[src/rtl/alu_seq_pkg.sv]
// alu_seq_pkg: mode encodings, FSM states and op classification for alu_seq
package alu_seq_pkg;
  localparam logic [3:0] MODE_ADD  = 4'd0;
  localparam logic [3:0] MODE_SUB  = 4'd1;
  localparam logic [3:0] MODE_AND  = 4'd2;
  localparam logic [3:0] MODE_OR   = 4'd3;
  localparam logic [3:0] MODE_XOR  = 4'd4;
  localparam logic [3:0] MODE_SLL  = 4'd5;
  localparam logic [3:0] MODE_SRL  = 4'd6;
  localparam logic [3:0] MODE_SRA  = 4'd7;
  localparam logic [3:0] MODE_MULU = 4'd8;
  localparam logic [3:0] MODE_DIVU = 4'd9;
  localparam logic [3:0] MODE_REMU = 4'd10;
  typedef enum logic [1:0] {IDLE, BUSY, DONE} state_t;
  function automatic logic is_multicycle(input logic [3:0] m);
    return m == MODE_MULU || m == MODE_DIVU || m == MODE_REMU;
  endfunction
endpackage

[src/rtl/seq_muldiv_core.sv]
// seq_muldiv_core: iterative shift-add multiplier and restoring divider, one bit per cycle
module seq_muldiv_core #(
  parameter int WIDTH = 32
) (
  input  logic             clk,
  input  logic             rst_n,
  input  logic             start,
  input  logic [WIDTH-1:0] a,
  input  logic [WIDTH-1:0] b,
  input  logic             op,
  output logic             busy,
  output logic             done,
  output logic [WIDTH-1:0] lo,
  output logic [WIDTH-1:0] hi
);
  localparam int CW = $clog2(WIDTH) + 1;
  logic [CW-1:0]    cnt;
  logic [WIDTH-1:0] m, acc_hi, acc_lo;
  logic             op_r;
  logic [WIDTH:0]   add, rem_sh, diff;
  assign busy = cnt != '0;
  assign done = cnt == CW'(1);
  // lo/hi are the values after this cycle's step, so they hold the answer while done is high
  always_comb begin
    add = {1'b0, acc_hi} + (acc_lo[0] ? {1'b0, m} : '0);
    rem_sh = {acc_hi, acc_lo[WIDTH-1]};
    diff = rem_sh - {1'b0, m};
    lo = op_r ? {acc_lo[WIDTH-2:0], ~diff[WIDTH]} : {add[0], acc_lo[WIDTH-1:1]};
    hi = op_r ? (diff[WIDTH] ? rem_sh[WIDTH-1:0] : diff[WIDTH-1:0]) : add[WIDTH:1];
  end
  always_ff @(posedge clk) begin
    if (!rst_n) begin
      cnt <= '0;
      m <= '0;
      acc_hi <= '0;
      acc_lo <= '0;
      op_r <= 1'b0;
    end else if (start) begin
      cnt <= CW'(WIDTH);
      m <= b;
      acc_hi <= '0;
      acc_lo <= a;
      op_r <= op;
    end else if (busy) begin
      cnt <= cnt - CW'(1);
      acc_hi <= hi;
      acc_lo <= lo;
    end
  end
endmodule

[src/rtl/alu_seq.sv]
// alu_seq: handshaked ALU with registered flags and multi-cycle multiply/divide
module alu_seq
  import alu_seq_pkg::*;
#(
  parameter int WIDTH = 32,
  parameter int SHW = $clog2(WIDTH)
) (
  input  logic             clk,
  input  logic             rst_n,
  input  logic             in_valid,
  output logic             in_ready,
  input  logic [WIDTH-1:0] a,
  input  logic [WIDTH-1:0] b,
  input  logic [3:0]       mode,
  output logic             out_valid,
  input  logic             out_ready,
  output logic [WIDTH-1:0] result,
  output logic [WIDTH-1:0] result_hi,
  output logic             flag_z,
  output logic             flag_n,
  output logic             flag_c,
  output logic             flag_v,
  output logic             flag_err
);
  state_t           state, nstate;
  logic [3:0]       mode_r;
  logic             sub, go_busy, accept, ld, core_busy, core_done;
  logic [WIDTH-1:0] bx, r1, nr, nh, core_lo, core_hi;
  logic [WIDTH:0]   sum;
  logic             c1, v1, e1;
  logic [SHW-1:0]   sh;
  assign in_ready = state == IDLE;
  assign out_valid = state == DONE;
  assign accept = in_ready && in_valid;
  // divide by zero short-circuits to a latency-1 error result
  assign go_busy = is_multicycle(mode) && !(mode != MODE_MULU && b == '0);
  assign ld = (accept && !go_busy) || core_done;
  assign sub = mode == MODE_SUB;
  assign bx = sub ? ~b : b;
  assign sum = {1'b0, a} + {1'b0, bx} + {{WIDTH{1'b0}}, sub};
  assign sh = b[SHW-1:0];
  always_comb begin
    r1 = '0;
    c1 = 1'b0;
    v1 = 1'b0;
    e1 = 1'b0;
    case (mode)
      MODE_ADD, MODE_SUB: begin
        r1 = sum[WIDTH-1:0];
        c1 = sum[WIDTH];
        v1 = (a[WIDTH-1] == bx[WIDTH-1]) && (sum[WIDTH-1] != a[WIDTH-1]);
      end
      MODE_AND: r1 = a & b;
      MODE_OR:  r1 = a | b;
      MODE_XOR: r1 = a ^ b;
      MODE_SLL: r1 = a << sh;
      MODE_SRL: r1 = a >> sh;
      MODE_SRA: r1 = $signed(a) >>> sh;
      MODE_MULU: r1 = '0;
      MODE_DIVU: begin
        r1 = '1;
        e1 = 1'b1;
      end
      MODE_REMU: begin
        r1 = a;
        e1 = 1'b1;
      end
      default: e1 = 1'b1;
    endcase
  end
  assign nr = core_busy ? (mode_r == MODE_REMU ? core_hi : core_lo) : r1;
  assign nh = core_busy && mode_r == MODE_MULU ? core_hi : '0;
  assign nstate = state == IDLE ? (in_valid ? (go_busy ? BUSY : DONE) : IDLE) :
                  state == BUSY ? (core_done ? DONE : BUSY) :
                  (out_ready ? IDLE : DONE);
  seq_muldiv_core #(.WIDTH(WIDTH)) u_core (
    .clk(clk),
    .rst_n(rst_n),
    .start(accept && go_busy),
    .a(a),
    .b(b),
    .op(mode != MODE_MULU),
    .busy(core_busy),
    .done(core_done),
    .lo(core_lo),
    .hi(core_hi)
  );
  always_ff @(posedge clk) begin
    if (!rst_n) begin
      state <= IDLE;
      mode_r <= '0;
      result <= '0;
      result_hi <= '0;
      flag_z <= 1'b0;
      flag_n <= 1'b0;
      flag_c <= 1'b0;
      flag_v <= 1'b0;
      flag_err <= 1'b0;
    end else begin
      state <= nstate;
      if (accept) mode_r <= mode;
      if (ld) begin
        result <= nr;
        result_hi <= nh;
        flag_z <= nr == '0;
        flag_n <= nr[WIDTH-1];
        flag_c <= !core_busy && c1;
        flag_v <= !core_busy && v1;
        flag_err <= !core_busy && e1;
      end
    end
  end
endmodule
[config.mk]
export PLATFORM = ihp-sg13g2
export DESIGN_NAME = alu_seq
export DESIGN_NICKNAME = d
export VERILOG_FILES = /design/src/rtl/alu_seq_pkg.sv /design/src/rtl/seq_muldiv_core.sv /design/src/rtl/alu_seq.sv
export SDC_FILE = /design/constraint.sdc
export NUM_CORES = 1
export LEC_CHECK = 0
export ABC_AREA = 1
export BUFFER_PORTS_ARGS = -buffer_cell sg13g2_buf_2
export CAP_MARGIN = 20
export CORE_ASPECT_RATIO = 1.2
export CORE_MARGIN = 22
export CORE_UTILIZATION = 30
export CTS_BUF_LIST = sg13g2_buf_8 sg13g2_buf_16
export DETAILED_ROUTE_END_ITERATION = 8
export MAX_ROUTING_LAYER = Metal4
export SETUP_SLACK_MARGIN = 0.02
export SLEW_MARGIN = 30
export SYNTH_ARGS = -nofsm -noshare
export SYNTH_HDL_FRONTEND = slang
export SYNTH_SLANG_ARGS = --single-unit
export TNS_END_PERCENT = 100
[constraint.sdc]
create_clock -name clk -period 3.2 [get_ports clk]
set_input_delay 0.32 -clock clk [delete_from_list [all_inputs] [get_ports clk]]
set_output_delay 0.32 -clock clk [all_outputs]
set_load 0.03 [all_outputs]
==> impl_results.md, run 1 <==
- Die outline height: roughly 420 um
- DR WL Metal3: approximately 49,000 um
- Clock buffer depth: 3
- Area Growth Syn to Fin: 32.4%
- Cts bufs inserted: 49
- Crit. End Element: flip-flop
- Routed vias: around 26,000
- Layout fillers: roughly 7,500
- CP top delay family: simple AND/OR/NAND/NOR gates
- Worst r2r src: u_core.m[0]$_SDFFE_PN0P_
- Setup CP Type: flip-flop to flip-flop
- Top_reg_cell synth: dfrbpq_1
- Period utilisation layout: 1.30
- Worst path slowest cell: nand3_1
- GP Congestion: between 0.8 and 0.9
- Post-synthesis cell count: between 3,000 and 4,000
- Clock root buffer: buf_16
- CP max FO: 8
- Power Density: 346 nW/um2
- Metal2 WL: 54,300 um
- Commonest non-fill, non-tap cell in the layout: buf_1
- Clk slew on worst S/H paths: roughly 0.020 ns
- Die X: 354 um
- Sequential area share after synthesis: 0.251
- Tightest slew margin relative to the limit: 0.829
- CTS tree: done
- Worst slack, placed: -0.731 ns
- Global-route wire length before repair: between 150,000 and 200,000 um
- Placed Cells: ~3,800
- Violated checks: fanout limit, setup timing
- Post-DRT Antenna Nets: 0
- Commonest non-fill, non-tap cells in the layout: 930 x buf_1, 407 x nand2_1, 389 x a21oi_1
- Critical Path Source: u_core.m[0]$_SDFFE_PN0P_
- Unrepaired setup endpoints after global routing: yes
- Number of remaining DRC errors: 0
- Least-Margin Pin Slew: ~0.43 ns
- Hold crit path type: input pin to flip-flop
- Htree depth: 5
- Post-synth top area share: 0.251
- Synth unique cells: 39
- Crit path time final: about 4.2 ns
- Fmax: 241 MHz
- CP Launch Type: flip-flop
- I/O Buffers: between 100 and 150
- # Taps: 0
- Num rows: just under 100
- Avg Cell Area, Syn: about 11 um2
- Synth area leaders: dfrbpq_1 25%, a21oi_1 12%, nand2_1 10%
- Placed Area: 39,200 um2
- I/O pins: approximately 140
- Synth area leader: dfrbpq_1
- Post-detail-place hpwl: 94,000 um
- Final hold vios: 0
- Max-fanout violation count: 1
- GRT Total Usage: 0.144
- Core Box Area: 115,000 um2
- Clock Sinks: 177
- Status: complete, but fails checks
- Hold Buf Count CTS: 0
- Share of cells above drive strength 1: 0.161
- WL per Instance: 28.7 um
- Largest family of logic cells by synthesized area: simple AND/OR/NAND/NOR gates
- Vias per cell: ~6
- Synth Warn #: 1
- Total grt overflow: 0
- Worst vdd ir: approximately 16 mV
- Multiplexer area fraction after synthesis: 0.0142
- Post-route insts no fill: around 4,200
- Clk_skew: between 0.015 and 0.02 ns
- Xor and xnor area share after synthesis: 0.0302
- Syn Std Cell Area: ~35,000 um2
- Vias in the first global route: 24,200
- Slack of the critical path: -0.953 ns
- Nets: 4,293
- 1st-iter DRT viols: ~2,300
- Initial antenna violation count: 2
- Final setup fails: 100
- Die area: around 150,000 um2
- Metal4 Wirelength: 18,400 um
- Cell leakage power: 4520 nW
- CP Buf/Inv Count: 5
- WL final: about 120,000 um
- Simple-Gate Fraction of Synth Area: 0.304
- Hold_sp: out_ready
- Post-synthesis register bit count: 177
- Post-synthesis compound-gate area fraction: 0.255
- Skew-Pair Late Insertion Delay: between 0.3 and 0.4 ns
- Drt first pass iters: 5
- Max-cap violation count: 0
- Starting Density: 0.302
- Data required time of the worst path: between 3 and 4 ns
- Crit-path most repeated cell: nand2_2
- Post-route cell area: around 46,000 um2
- CP Data Arrival Time: around 4.3 ns
- Worst path max stage delay: roughly 0.21 ns
- Slew Viols, Final: 0
- Largest net degree at the start of global routing: 17
## worst paths after layout
check                            to  slack [ns]  depth (start not counted)
max reg2reg     flag_z$_SDFFE_PN0P_       -0.95                         49
min             state[1]$_SDFF_PN0_        0.27                          4
max             flag_z$_SDFFE_PN0P_       -0.95                         49
min reg2reg  mode_r[3]$_SDFFE_PN0P_        0.29                          2
## synthesized netlist by cell type (3+ instances only)
cell type / instances
a22oi_1: 79
nand3_1: 169
a21o_1: 44
nand2_1: 495
nor2_1: 262
a221oi_1: 16
buf_1: 179
and2_1: 14
nor2_2: 9
nand4_1: 19
nor4_1: 10
o21ai_1: 309
nand2b_2: 3
nand2b_1: 70
and3_1: 4
buf_16: 10
nand2_2: 98
dfrbpq_1: 177
xnor2_1: 60
buf_8: 44
xor2_1: 12
buf_4: 19
nor2b_1: 56
inv_1: 303
inv_4: 3
buf_2: 4
mux2_1: 27
inv_2: 32
nor3_1: 44
a21oi_1: 460
nand3b_1: 15
a21oi_2: 14
## through the flow
| step | total power [mW] | utilization | hold slack, ns | setup TNS (ns) |
|---|---|---|---|---|
| floorplan | 8.17 | - | 0.266 | -0.645 |
| global placement | 9.99 | 0.341 | 0.280 | -17.92 |
| detailed placement | 10.0 | 0.341 | 0.289 | -21.60 |
| CTS | 14.9 | 0.392 | 0.203 | -15.58 |
| global route | 16.8 | 0.399 | 0.213 | -70.57 |
| finish | 15.9 | 0.399 | 0.266 | -43.82 |
## area by class of cell
| cell class | instances | area, um2 | share of cell area |
|---|---|---|---|
| Antenna cell | 2 | 10.9 | 0.000238 |
| Inverter | 339 | 2000 | 0.0436 |
| Clock inverter | 15 | 81.6 | 0.00178 |
| Sequential cell | 177 | 8680 | 0.189 |
| Timing Repair Buffer | 1184 | 9840 | 0.215 |
| Tie cell | 177 | 1280 | 0.0280 |
| Clock buffer | 49 | 2220 | 0.0485 |
| Multi-Input combinational cell | 2293 | 21700 | 0.474 |
## where the power goes
group	switching, mW	internal, mW
Sequential	0.257	3.61
Clock	0.915	2.23
Combinational	5.08	3.76
Total	6.26	9.61
## per-layer routing
metal,up-vias,share of wire,track usage
Metal1,12400,-,-
Metal2,11400,0.45,0.251
Metal3,1849,0.40,0.149
Metal4,0,0.15,0.0294
Metal5,-,0,-
## state kept, by name (all words and copies together) (netlist names)
register       cells
flag_c             1
result_hi         32
u_core.acc_lo     32
flag_v             1
result            32
u_core.cnt         6
u_core.m          32
flag_err           1
state              2
mode_r             4
u_core.op_r        1
u_core.acc_hi     32
flag_z             1
## worst register-to-register path, delay by kind of cell, from the launching register on
| kind | cells | stage delay, ns |
|---|---|---|
| AO/OA/AOI/OAI | 3 | 0.41 |
| buffers and inverters | 5 | 0.48 |
| flip-flops | 1 | 0.19 |
| AND/OR/NAND/NOR | 41 | 3.02 |
## kinds of logic after synthesis
logic type                count (synthesis)
AOI/OAI and AO/OA                       922
xor gates and xnor gates                 72
buffers and inverters                   596
DFF                                     177
muxes                                    27
other                                     1
and+or+nand+nor                        1272
## what timing repair did
action / 4_1_cts / 5_1_grt
endpoints found under the setup margin: 100 / 101
setup buffers: 365 / 134
pin swaps: 40 / 90
resized for setup: 194 / 177
Power figures use the tool's default switching activity.
==> run 2: changes to the inputs <==
==> constraint.sdc (replaced) <==
create_clock -name clk -period 3.2 [get_ports clk]
set_input_delay 0.8 -clock clk [delete_from_list [all_inputs] [get_ports clk]]
set_output_delay 0.8 -clock clk [all_outputs]
set_load 0.03 [all_outputs]
==> run 2 against run 1 <==
The run still ends with fanout limit, setup timing unresolved. Utilization grew 2.1 points. Combinational power grew 3.2%. Sequential power is essentially flat. Sequential cell count is the same. Count of clock-buffer cells in the layout is the same. Power grew 1.7%. Sequential share of layout area shrank 0.97 points.
==> impl_results.md, run 2 (synthesized netlist as in run 1, its figures left out) <==
- Worst vdd ir: 11.7 mV (-28%)
- NetSw: 6.07 mW (-3.0%)
- Max-cap violation count: 0 (unchanged)
- Drt first pass iters: 6 (+1)
- Clock Sinks: 177 (unchanged)
- Starting Density: 0.302 (unchanged)
- CTS tree: done
- Setup CP Type: input pin to flip-flop
- Pwr Total: 16.1 mW (+1.7%)
- Clock root buffer: buf_16
- Sw Ratio: 0.376 (-0.0183)
- Clock buffer depth: 3 (unchanged)
- Final setup fails: 100 (unchanged)
- Metal2 WL: 55,800 um (+2.8%)
- Clk slew on worst S/H paths: 0.02 ns (about the same)
- WL per Instance: 27.0 um (-6.1%)
- Fmax: 227 MHz (-5.7%)
- Clk_skew: 0.0137 ns (-0.00353 ns)
- Worst path slowest cell: nand3_1
- DR WL Metal3: 50,000 um (+2.2%)
- Least-Margin Pin Slew: 0.521 ns (+0.0925 ns)
- R2R cell count: 52 (+6.1%)
- Crit path time final: 4.40 ns (+0.250 ns)
- Cell leakage power: 4400 nW (-2.8%)
- Post-route cell area: 48,300 um2 (+5.4%)
- Internal power: 10.1 mW (+4.8%)
- Htree depth: 5 (unchanged)
- Hold crit path type: flip-flop to flip-flop
- CP Launch Type: input pin
- Power Density: 334 nW/um2 (-3.5%)
- Data required time of the worst path: 3.37 ns (about the same)
- Period utilisation layout: 1.38 (+0.0783)
- Largest net degree at the start of global routing: 17 (unchanged)
- Tightest slew margin relative to the limit: 0.792 (-0.0369)
- Combinational share of power: 0.565 (+0.007)
- Total grt overflow: 0 (unchanged)
- Metal4 Wirelength: 14,700 um (-20%)
- Num rows: 98 (unchanged)
- Vias per cell: 5.88 (-2.9%)
- Worst R2R End: flag_z$_SDFFE_PN0P_
- GR Util Metal4: 0.0201 (-0.00926)
- Core Box Area: 115,000 um2 (unchanged)
- FF-to-FF setup slack: -1.12 ns (-0.17 ns)
- Hold Path Sink: mode_r[0]$_SDFFE_PN0P_
- Max-fanout violation count: 1 (unchanged)
- Most Crowded Layer GR: Metal2
- Placed Area: 41,200 um2 (+5.2%)
- Worst path max stage delay: 0.19 ns (-0.02 ns)
- Die outline height: 416 um (unchanged)
- Post-DRT Antenna Nets: 0 (unchanged)
- Die X: 354 um (unchanged)
- CP Data Arrival Time: 4.58 ns (+0.25 ns)
- Crit-path most repeated cell: buf_1
- Commonest non-fill, non-tap cell in the layout: buf_1
- Hold_sp: mode_r[0]$_SDFFE_PN0P_
- Die area: 147,000 um2 (unchanged)
- Commonest non-fill, non-tap cells in the layout: 1,089 x buf_1, 397 x nand2_1, 379 x a21oi_1
- WL final: 120,000 um (-0.92%)
- Global-route wire length before repair: 178,000 um (+1.3%)
- 1st-iter DRT viols: 2,324 (+1.2%)
- Clk network pwr share: 0.196 (-0.003)
- Hold Buf Count CTS: 0 (unchanged)
- Violated checks: fanout limit, setup timing
- Final hold vios: 0 (unchanged)
- Number of remaining DRC errors: 0 (unchanged)
- Initial antenna violation count: 2 (unchanged)
- # Taps: 0 (unchanged)
- Skew-Pair Late Insertion Delay: 0.31 ns (about the same)
- Crit. End Element: flip-flop
- Sequential fraction of design power: 0.239 (-0.005)
- Nets: 4,525 (+5.4%)
- CP max FO: 4 (-4)
- Worst r2r src: u_core.acc_hi[0]$_SDFFE_PP0P_
- Global-route Metal3 utilization: 0.154 (+0.00483)
- GP Congestion: 0.762 (-9.1%)
- I/O Buffers: 142 (unchanged)
- Hold path cells: 2 (-2)
- Routed vias: 26,300 (+2.4%)
- Area Growth Syn to Fin: 39.5%
- Post-detail-place hpwl: 94,300 um (+0.27%)
- I/O pins: 143 (unchanged)
- GR Util Metal2: 0.259 (+0.00770)
- Slack of the critical path: -1.20 ns (-0.250 ns)
- Slew Viols, Final: 0 (unchanged)
- Vias in the first global route: 24,800 (+2.7%)
- Status: complete, but fails checks
- GRT Total Usage: 0.145 (+0.00140)
- Share of cells above drive strength 1: 0.176 (+0.0147)
- Unrepaired setup endpoints after global routing: yes
- Cts bufs inserted: 49 (unchanged)
[run 2: changes by cell type in the layout (fill, tap and decap cells not counted), sizes merged]
cell	previous run	this run
buf	1233	1465
[run 2: worst max path at each step]
stage / slack, ns / start / end
final: -1.20 / mode[0] / flag_z$_SDFFE_PN0P_
after global routing: -1.42 / u_core.acc_hi[0]$_SDFFE_PP0P_ / flag_z$_SDFFE_PN0P_
after CTS: -0.71 / u_core.m[2]$_SDFFE_PN0P_ / flag_z$_SDFFE_PN0P_
after detailed placement: -1.12 / mode[0] / flag_z$_SDFFE_PN0P_
after global placement: -1.05 / mode[0] / flag_z$_SDFFE_PN0P_
after floorplan: -0.73 / mode[3] / flag_z$_SDFFE_PN0P_
[run 2: timing repair]
action | in CTS | in global routing
gates resized for setup | 109 | 302
endpoints found under the setup margin | 100 | 101
pin swaps | 39 | 98
endpoints found under the hold margin | 0 | 0
setup buffers | 437 | 111
[run 2: metrics by stage]
step	setup slack (ns)	cells	TNS [ns]	hold WS, ns	util
2_1_floorplan	-0.734	3243	-5.31	0.266	-
3_5_place_dp	-1.12	4017	-37.92	0.283	0.359
5_1_grt	-1.42	4468	-85.02	0.307	0.421
3_3_place_gp	-1.05	4017	-33.07	0.281	0.359
6_report	-1.20	4468	-52.86	0.285	0.421
4_1_cts	-0.711	4513	-29.99	0.290	0.411
[run 2: layout make-up]
class | instances | area, um2
fillers | 7444 | 66400
multi-input cells | 2293 | 21800
repair buffers | 1416 | 12200
flip-flops and latches | 177 | 8680
clock buffers | 49 | 2220
inverters | 339 | 2000
tie cells | 177 | 1280
clock inverters | 15 | 81.6
diodes | 2 | 10.9
[run 2: critical path, delay by kind of cell]
kind / cells / cell delay [ns]
AO/OA/AOI/OAI: 5 / 0.57
XOR/XNOR: 1 / 0.10
buffers and inverters: 17 / 1.14
AND/OR/NAND/NOR: 23 / 1.95
[run 2: power groups by stage]
| stage | clock network [mW] | registers, mW | logic [mW] |
|---|---|---|---|
| 6_report | 3.16 | 3.85 | 9.13 |
| 5_1_grt | 3.29 | 3.89 | 9.96 |
| 4_1_cts | 3.18 | 3.85 | 7.89 |
| 3_5_place_dp | 0 | 3.87 | 6.40 |
| 3_3_place_gp | 0 | 3.87 | 6.34 |
| 2_1_floorplan | 0 | 3.89 | 4.29 |
[run 2: metal layers]
layer | vias up | part of all wire
Metal4 | 0 | 0.12
Metal5 | - | 0
Metal1 | 12900 | -
Metal3 | 1617 | 0.41
Metal2 | 11800 | 0.46
==> run 3: changes to the inputs <==
--- a/config.mk
+++ b/config.mk
@@ -10,8 +10,9 @@
 export CAP_MARGIN = 20
 export CORE_ASPECT_RATIO = 1.2
 export CORE_MARGIN = 22
-export CORE_UTILIZATION = 30
+export CORE_UTILIZATION = 41
 export CTS_BUF_LIST = sg13g2_buf_8 sg13g2_buf_16
+export CTS_CLUSTER_DIAMETER = 30
 export DETAILED_ROUTE_END_ITERATION = 8
 export MAX_ROUTING_LAYER = Metal4
 export SETUP_SLACK_MARGIN = 0.02
==> run 3 against run 2 <==
Largest power group unchanged. Routed wire length down 1.2%. Combinational power down 3.6%. The run still ends with fanout limit, setup timing unresolved. Critical path depth up 1. Power down 2.1%. Count of clock-buffer cells in the layout unchanged. Cell area up 0.57%. Die area down 24%. First-iteration DRC count up 6.5%. Register-to-register slack better by 0.09 ns. Largest cell class unchanged. Via count up 2.0%. Clock skew up 0.022 ns. Utilization up 16 points.
==> impl_results.md, run 3 (synthesized netlist as in run 1, its figures left out) <==
- Cell leakage power: 2500 nW (-43%)
- Slew Viols, Final: 0 (unchanged)
- Commonest non-fill, non-tap cell in the layout: buf_1
- Sequential fraction of design power: 0.244 (+0.005)
- Max-cap violation count: 0 (unchanged)
- Clock Sinks: 177 (unchanged)
- I/O pins: 143 (unchanged)
- GRT Total Usage: 0.188 (+0.0428)
- Clk slew on worst S/H paths: 0.02 ns (about the same)
- Total grt overflow: 0 (unchanged)
- Critical Path Source: mode[0]
- Metal2 WL: 54,400 um (-2.6%)
- Nets: 4,579 (+1.2%)
- Worst slack, placed: -1.16 ns (-0.0332 ns)
- Worst vdd ir: 10.6 mV (-9.5%)
- Drt first pass iters: 5 (-1)
- Setup CP Type: input pin to flip-flop
- Least-Margin Pin Slew: 0.526 ns (+0.00483 ns)
- Starting Density: 0.411 (+0.110)
- CP Launch Type: input pin
- Post-route cell area: 48,600 um2 (+0.57%)
- Largest net degree at the start of global routing: 17 (unchanged)
- Crit-path most repeated cell: buf_1
- Clock root buffer: buf_16
- Commonest non-fill, non-tap cells in the layout: 1,158 x buf_1, 386 x nand2_1, 364 x a21oi_1
- CP Data Arrival Time: 4.47 ns (-0.11 ns)
- Final hold vios: 0 (unchanged)
- Num rows: 84 (-14%)
- Share of cells above drive strength 1: 0.176 (+0.000336)
- Tightest slew margin relative to the limit: 0.790 (-0.00193)
- Initial antenna violation count: 0 (-2)
- Area Growth Syn to Fin: 40.3%
- Most Crowded Layer GR: Metal2
- Combinational share of power: 0.557 (-0.008)
- GR Util Metal4: 0.0452 (+0.0251)
- Vias in the first global route: 25,100 (+1.2%)
- Max-fanout violation count: 1 (unchanged)
- Data required time of the worst path: 3.38 ns (about the same)
- Core Box Area: 84,100 um2 (-27%)
- Global-route Metal3 utilization: 0.190 (+0.0356)
- Hold crit path type: flip-flop to flip-flop
- Layout fillers: 4,913 (-34%)
- Unrepaired setup endpoints after global routing: yes
- CP max FO: 4 (unchanged)
- Register area: 8670 um2 (about the same)
- I/O Buffers: 142 (unchanged)
- Clock buffer depth: 3 (unchanged)
- Die outline height: 362 um (-13%)
- Post-DRT Antenna Nets: 0 (unchanged)
- Clk_skew: 0.0354 ns (+0.0216 ns)
- Post-detail-place hpwl: 90,500 um (-4.0%)
- Global-route wire length before repair: 176,000 um (-1.2%)
- Ant diodes: 0 (-2)
- Routed vias: 26,800 (+2.0%)
- Final setup fails: 100 (unchanged)
- Status: complete, but fails checks
- Crit path time final: 4.29 ns (-0.118 ns)
- Placed Area: 41,300 um2 (+0.37%)
- Placed Cells: 4,040 (+0.57%)
- Sw Ratio: 0.380 (+0.00398)
- Clk network pwr share: 0.199 (+0.003)
- Period utilisation layout: 1.34 (-0.0369)
- Die X: 309 um (-13%)
- Hold Buf Count CTS: 0 (unchanged)
- Die area: 112,000 um2 (-24%)
- Worst r2r src: u_core.acc_lo[0]$_SDFFE_PN0P_
- FF-to-FF setup slack: -1.03 ns (+0.09 ns)
- Metal4 Wirelength: 18,500 um (+26%)
- 1st-iter DRT viols: 2,475 (+6.5%)
- # Taps: 0 (unchanged)
- Vias per cell: 5.93 (+0.81%)
- GP Congestion: 0.835 (+9.6%)
- GR Util Metal2: 0.328 (+0.0698)
- Number of remaining DRC errors: 0 (unchanged)
- Setup crit end: flag_z$_SDFFE_PN0P_
- Fmax: 233 MHz (+2.8%)
- Pwr Total: 15.8 mW (-2.1%)
- DR WL Metal3: 46,100 um (-7.7%)
- WL per Instance: 26.3 um (-2.4%)
- WL final: 119,000 um (-1.2%)
- Post-route insts no fill: 4,520 (+1.2%)
- R2R cell count: 47 (-9.6%)
- Worst path slowest cell: a21oi_2
- Worst R2R End: flag_z$_SDFFE_PN0P_
- Slack of the critical path: -1.09 ns (+0.118 ns)
- Power Density: 325 nW/um2 (-2.7%)
- Violated checks: fanout limit, setup timing
- Cts bufs inserted: 49 (unchanged)
- Internal power: 9.79 mW (-2.7%)
- Final core occ: 0.577 (+0.156)
- CTS tree: done
- NetSw: 6.00 mW (-1.1%)
- Htree depth: 5 (unchanged)
- Multi-input logic area: 21,900 um2 (+0.57%)
- Crit. End Element: flip-flop
- Worst path max stage delay: 0.16 ns (-0.03 ns)
- Skew-Pair Late Insertion Delay: 0.31 ns (about the same)
[run 3: cell types whose count changed in the layout (fill, tap and decap cells not counted), sizes merged]
| cell | delta |
|---|---|
| buf | +54 |
| antennanp | -2 |
[run 3: routing by layer]
metal / part of all wire / up-vias
Metal1: - / 12900
Metal2: 0.46 / 11900
Metal3: 0.39 / 1965
Metal4: 0.16 / 0
Metal5: 0 / -
[run 3: power by group through the flow]
stage | registers, mW | logic [mW] | clock network (mW)
6_report | 3.85 | 8.80 | 3.14
4_1_cts | 3.85 | 7.75 | 3.15
5_1_grt | 3.89 | 9.53 | 3.26
3_3_place_gp | 3.86 | 6.40 | 0
3_5_place_dp | 3.87 | 6.47 | 0
2_1_floorplan | 3.89 | 4.29 | 0
[run 3: final cells by class]
cell class              count  area share
flip-flops and latches    177       0.179
tie cells                 177      0.0265
multi-input cells        2293       0.452
clock buffers              49      0.0458
clock inverters            15     0.00168
repair buffers           1470       0.254
inverters                 339      0.0413
[run 3: worst max-delay path: cells and delay by family]
kind                   cells  cell delay [ns]
AO/OA/AOI/OAI              4             0.49
buffers and inverters     27             1.90
AND/OR/NAND/NOR           16             1.26
[run 3: how the worst min path moves through the flow]
stage,from,slack [ns],to,cells after the start
floorplan,u_core.cnt[0]$_SDFFE_PP0P_,0.27,u_core.cnt[0]$_SDFFE_PP0P_,1
global route,mode_r[3]$_SDFFE_PN0P_,0.31,mode_r[3]$_SDFFE_PN0P_,2
detailed placement,mode_r[2]$_SDFFE_PN0P_,0.28,mode_r[2]$_SDFFE_PN0P_,2
global placement,mode_r[0]$_SDFFE_PN0P_,0.28,mode_r[0]$_SDFFE_PN0P_,2
finish,mode_r[2]$_SDFFE_PN0P_,0.29,mode_r[2]$_SDFFE_PN0P_,2
CTS,mode_r[2]$_SDFFE_PN0P_,0.29,mode_r[2]$_SDFFE_PN0P_,2
[run 3: timing repair]
| item | CTS | global route |
|---|---|---|
| pin swaps | 65 | 106 |
| endpoints found under the setup margin | 100 | 101 |
| setup buffers | 479 | 143 |
| gates resized for setup | 155 | 255 |
[run 3: through the flow]
stage | hold slack, ns | TNS (ns)
6_report | 0.286 | -50.42
5_1_grt | 0.312 | -74.88
4_1_cts | 0.290 | -28.56
3_5_place_dp | 0.283 | -40.33
3_3_place_gp | 0.280 | -32.41
2_1_floorplan | 0.266 | -5.31
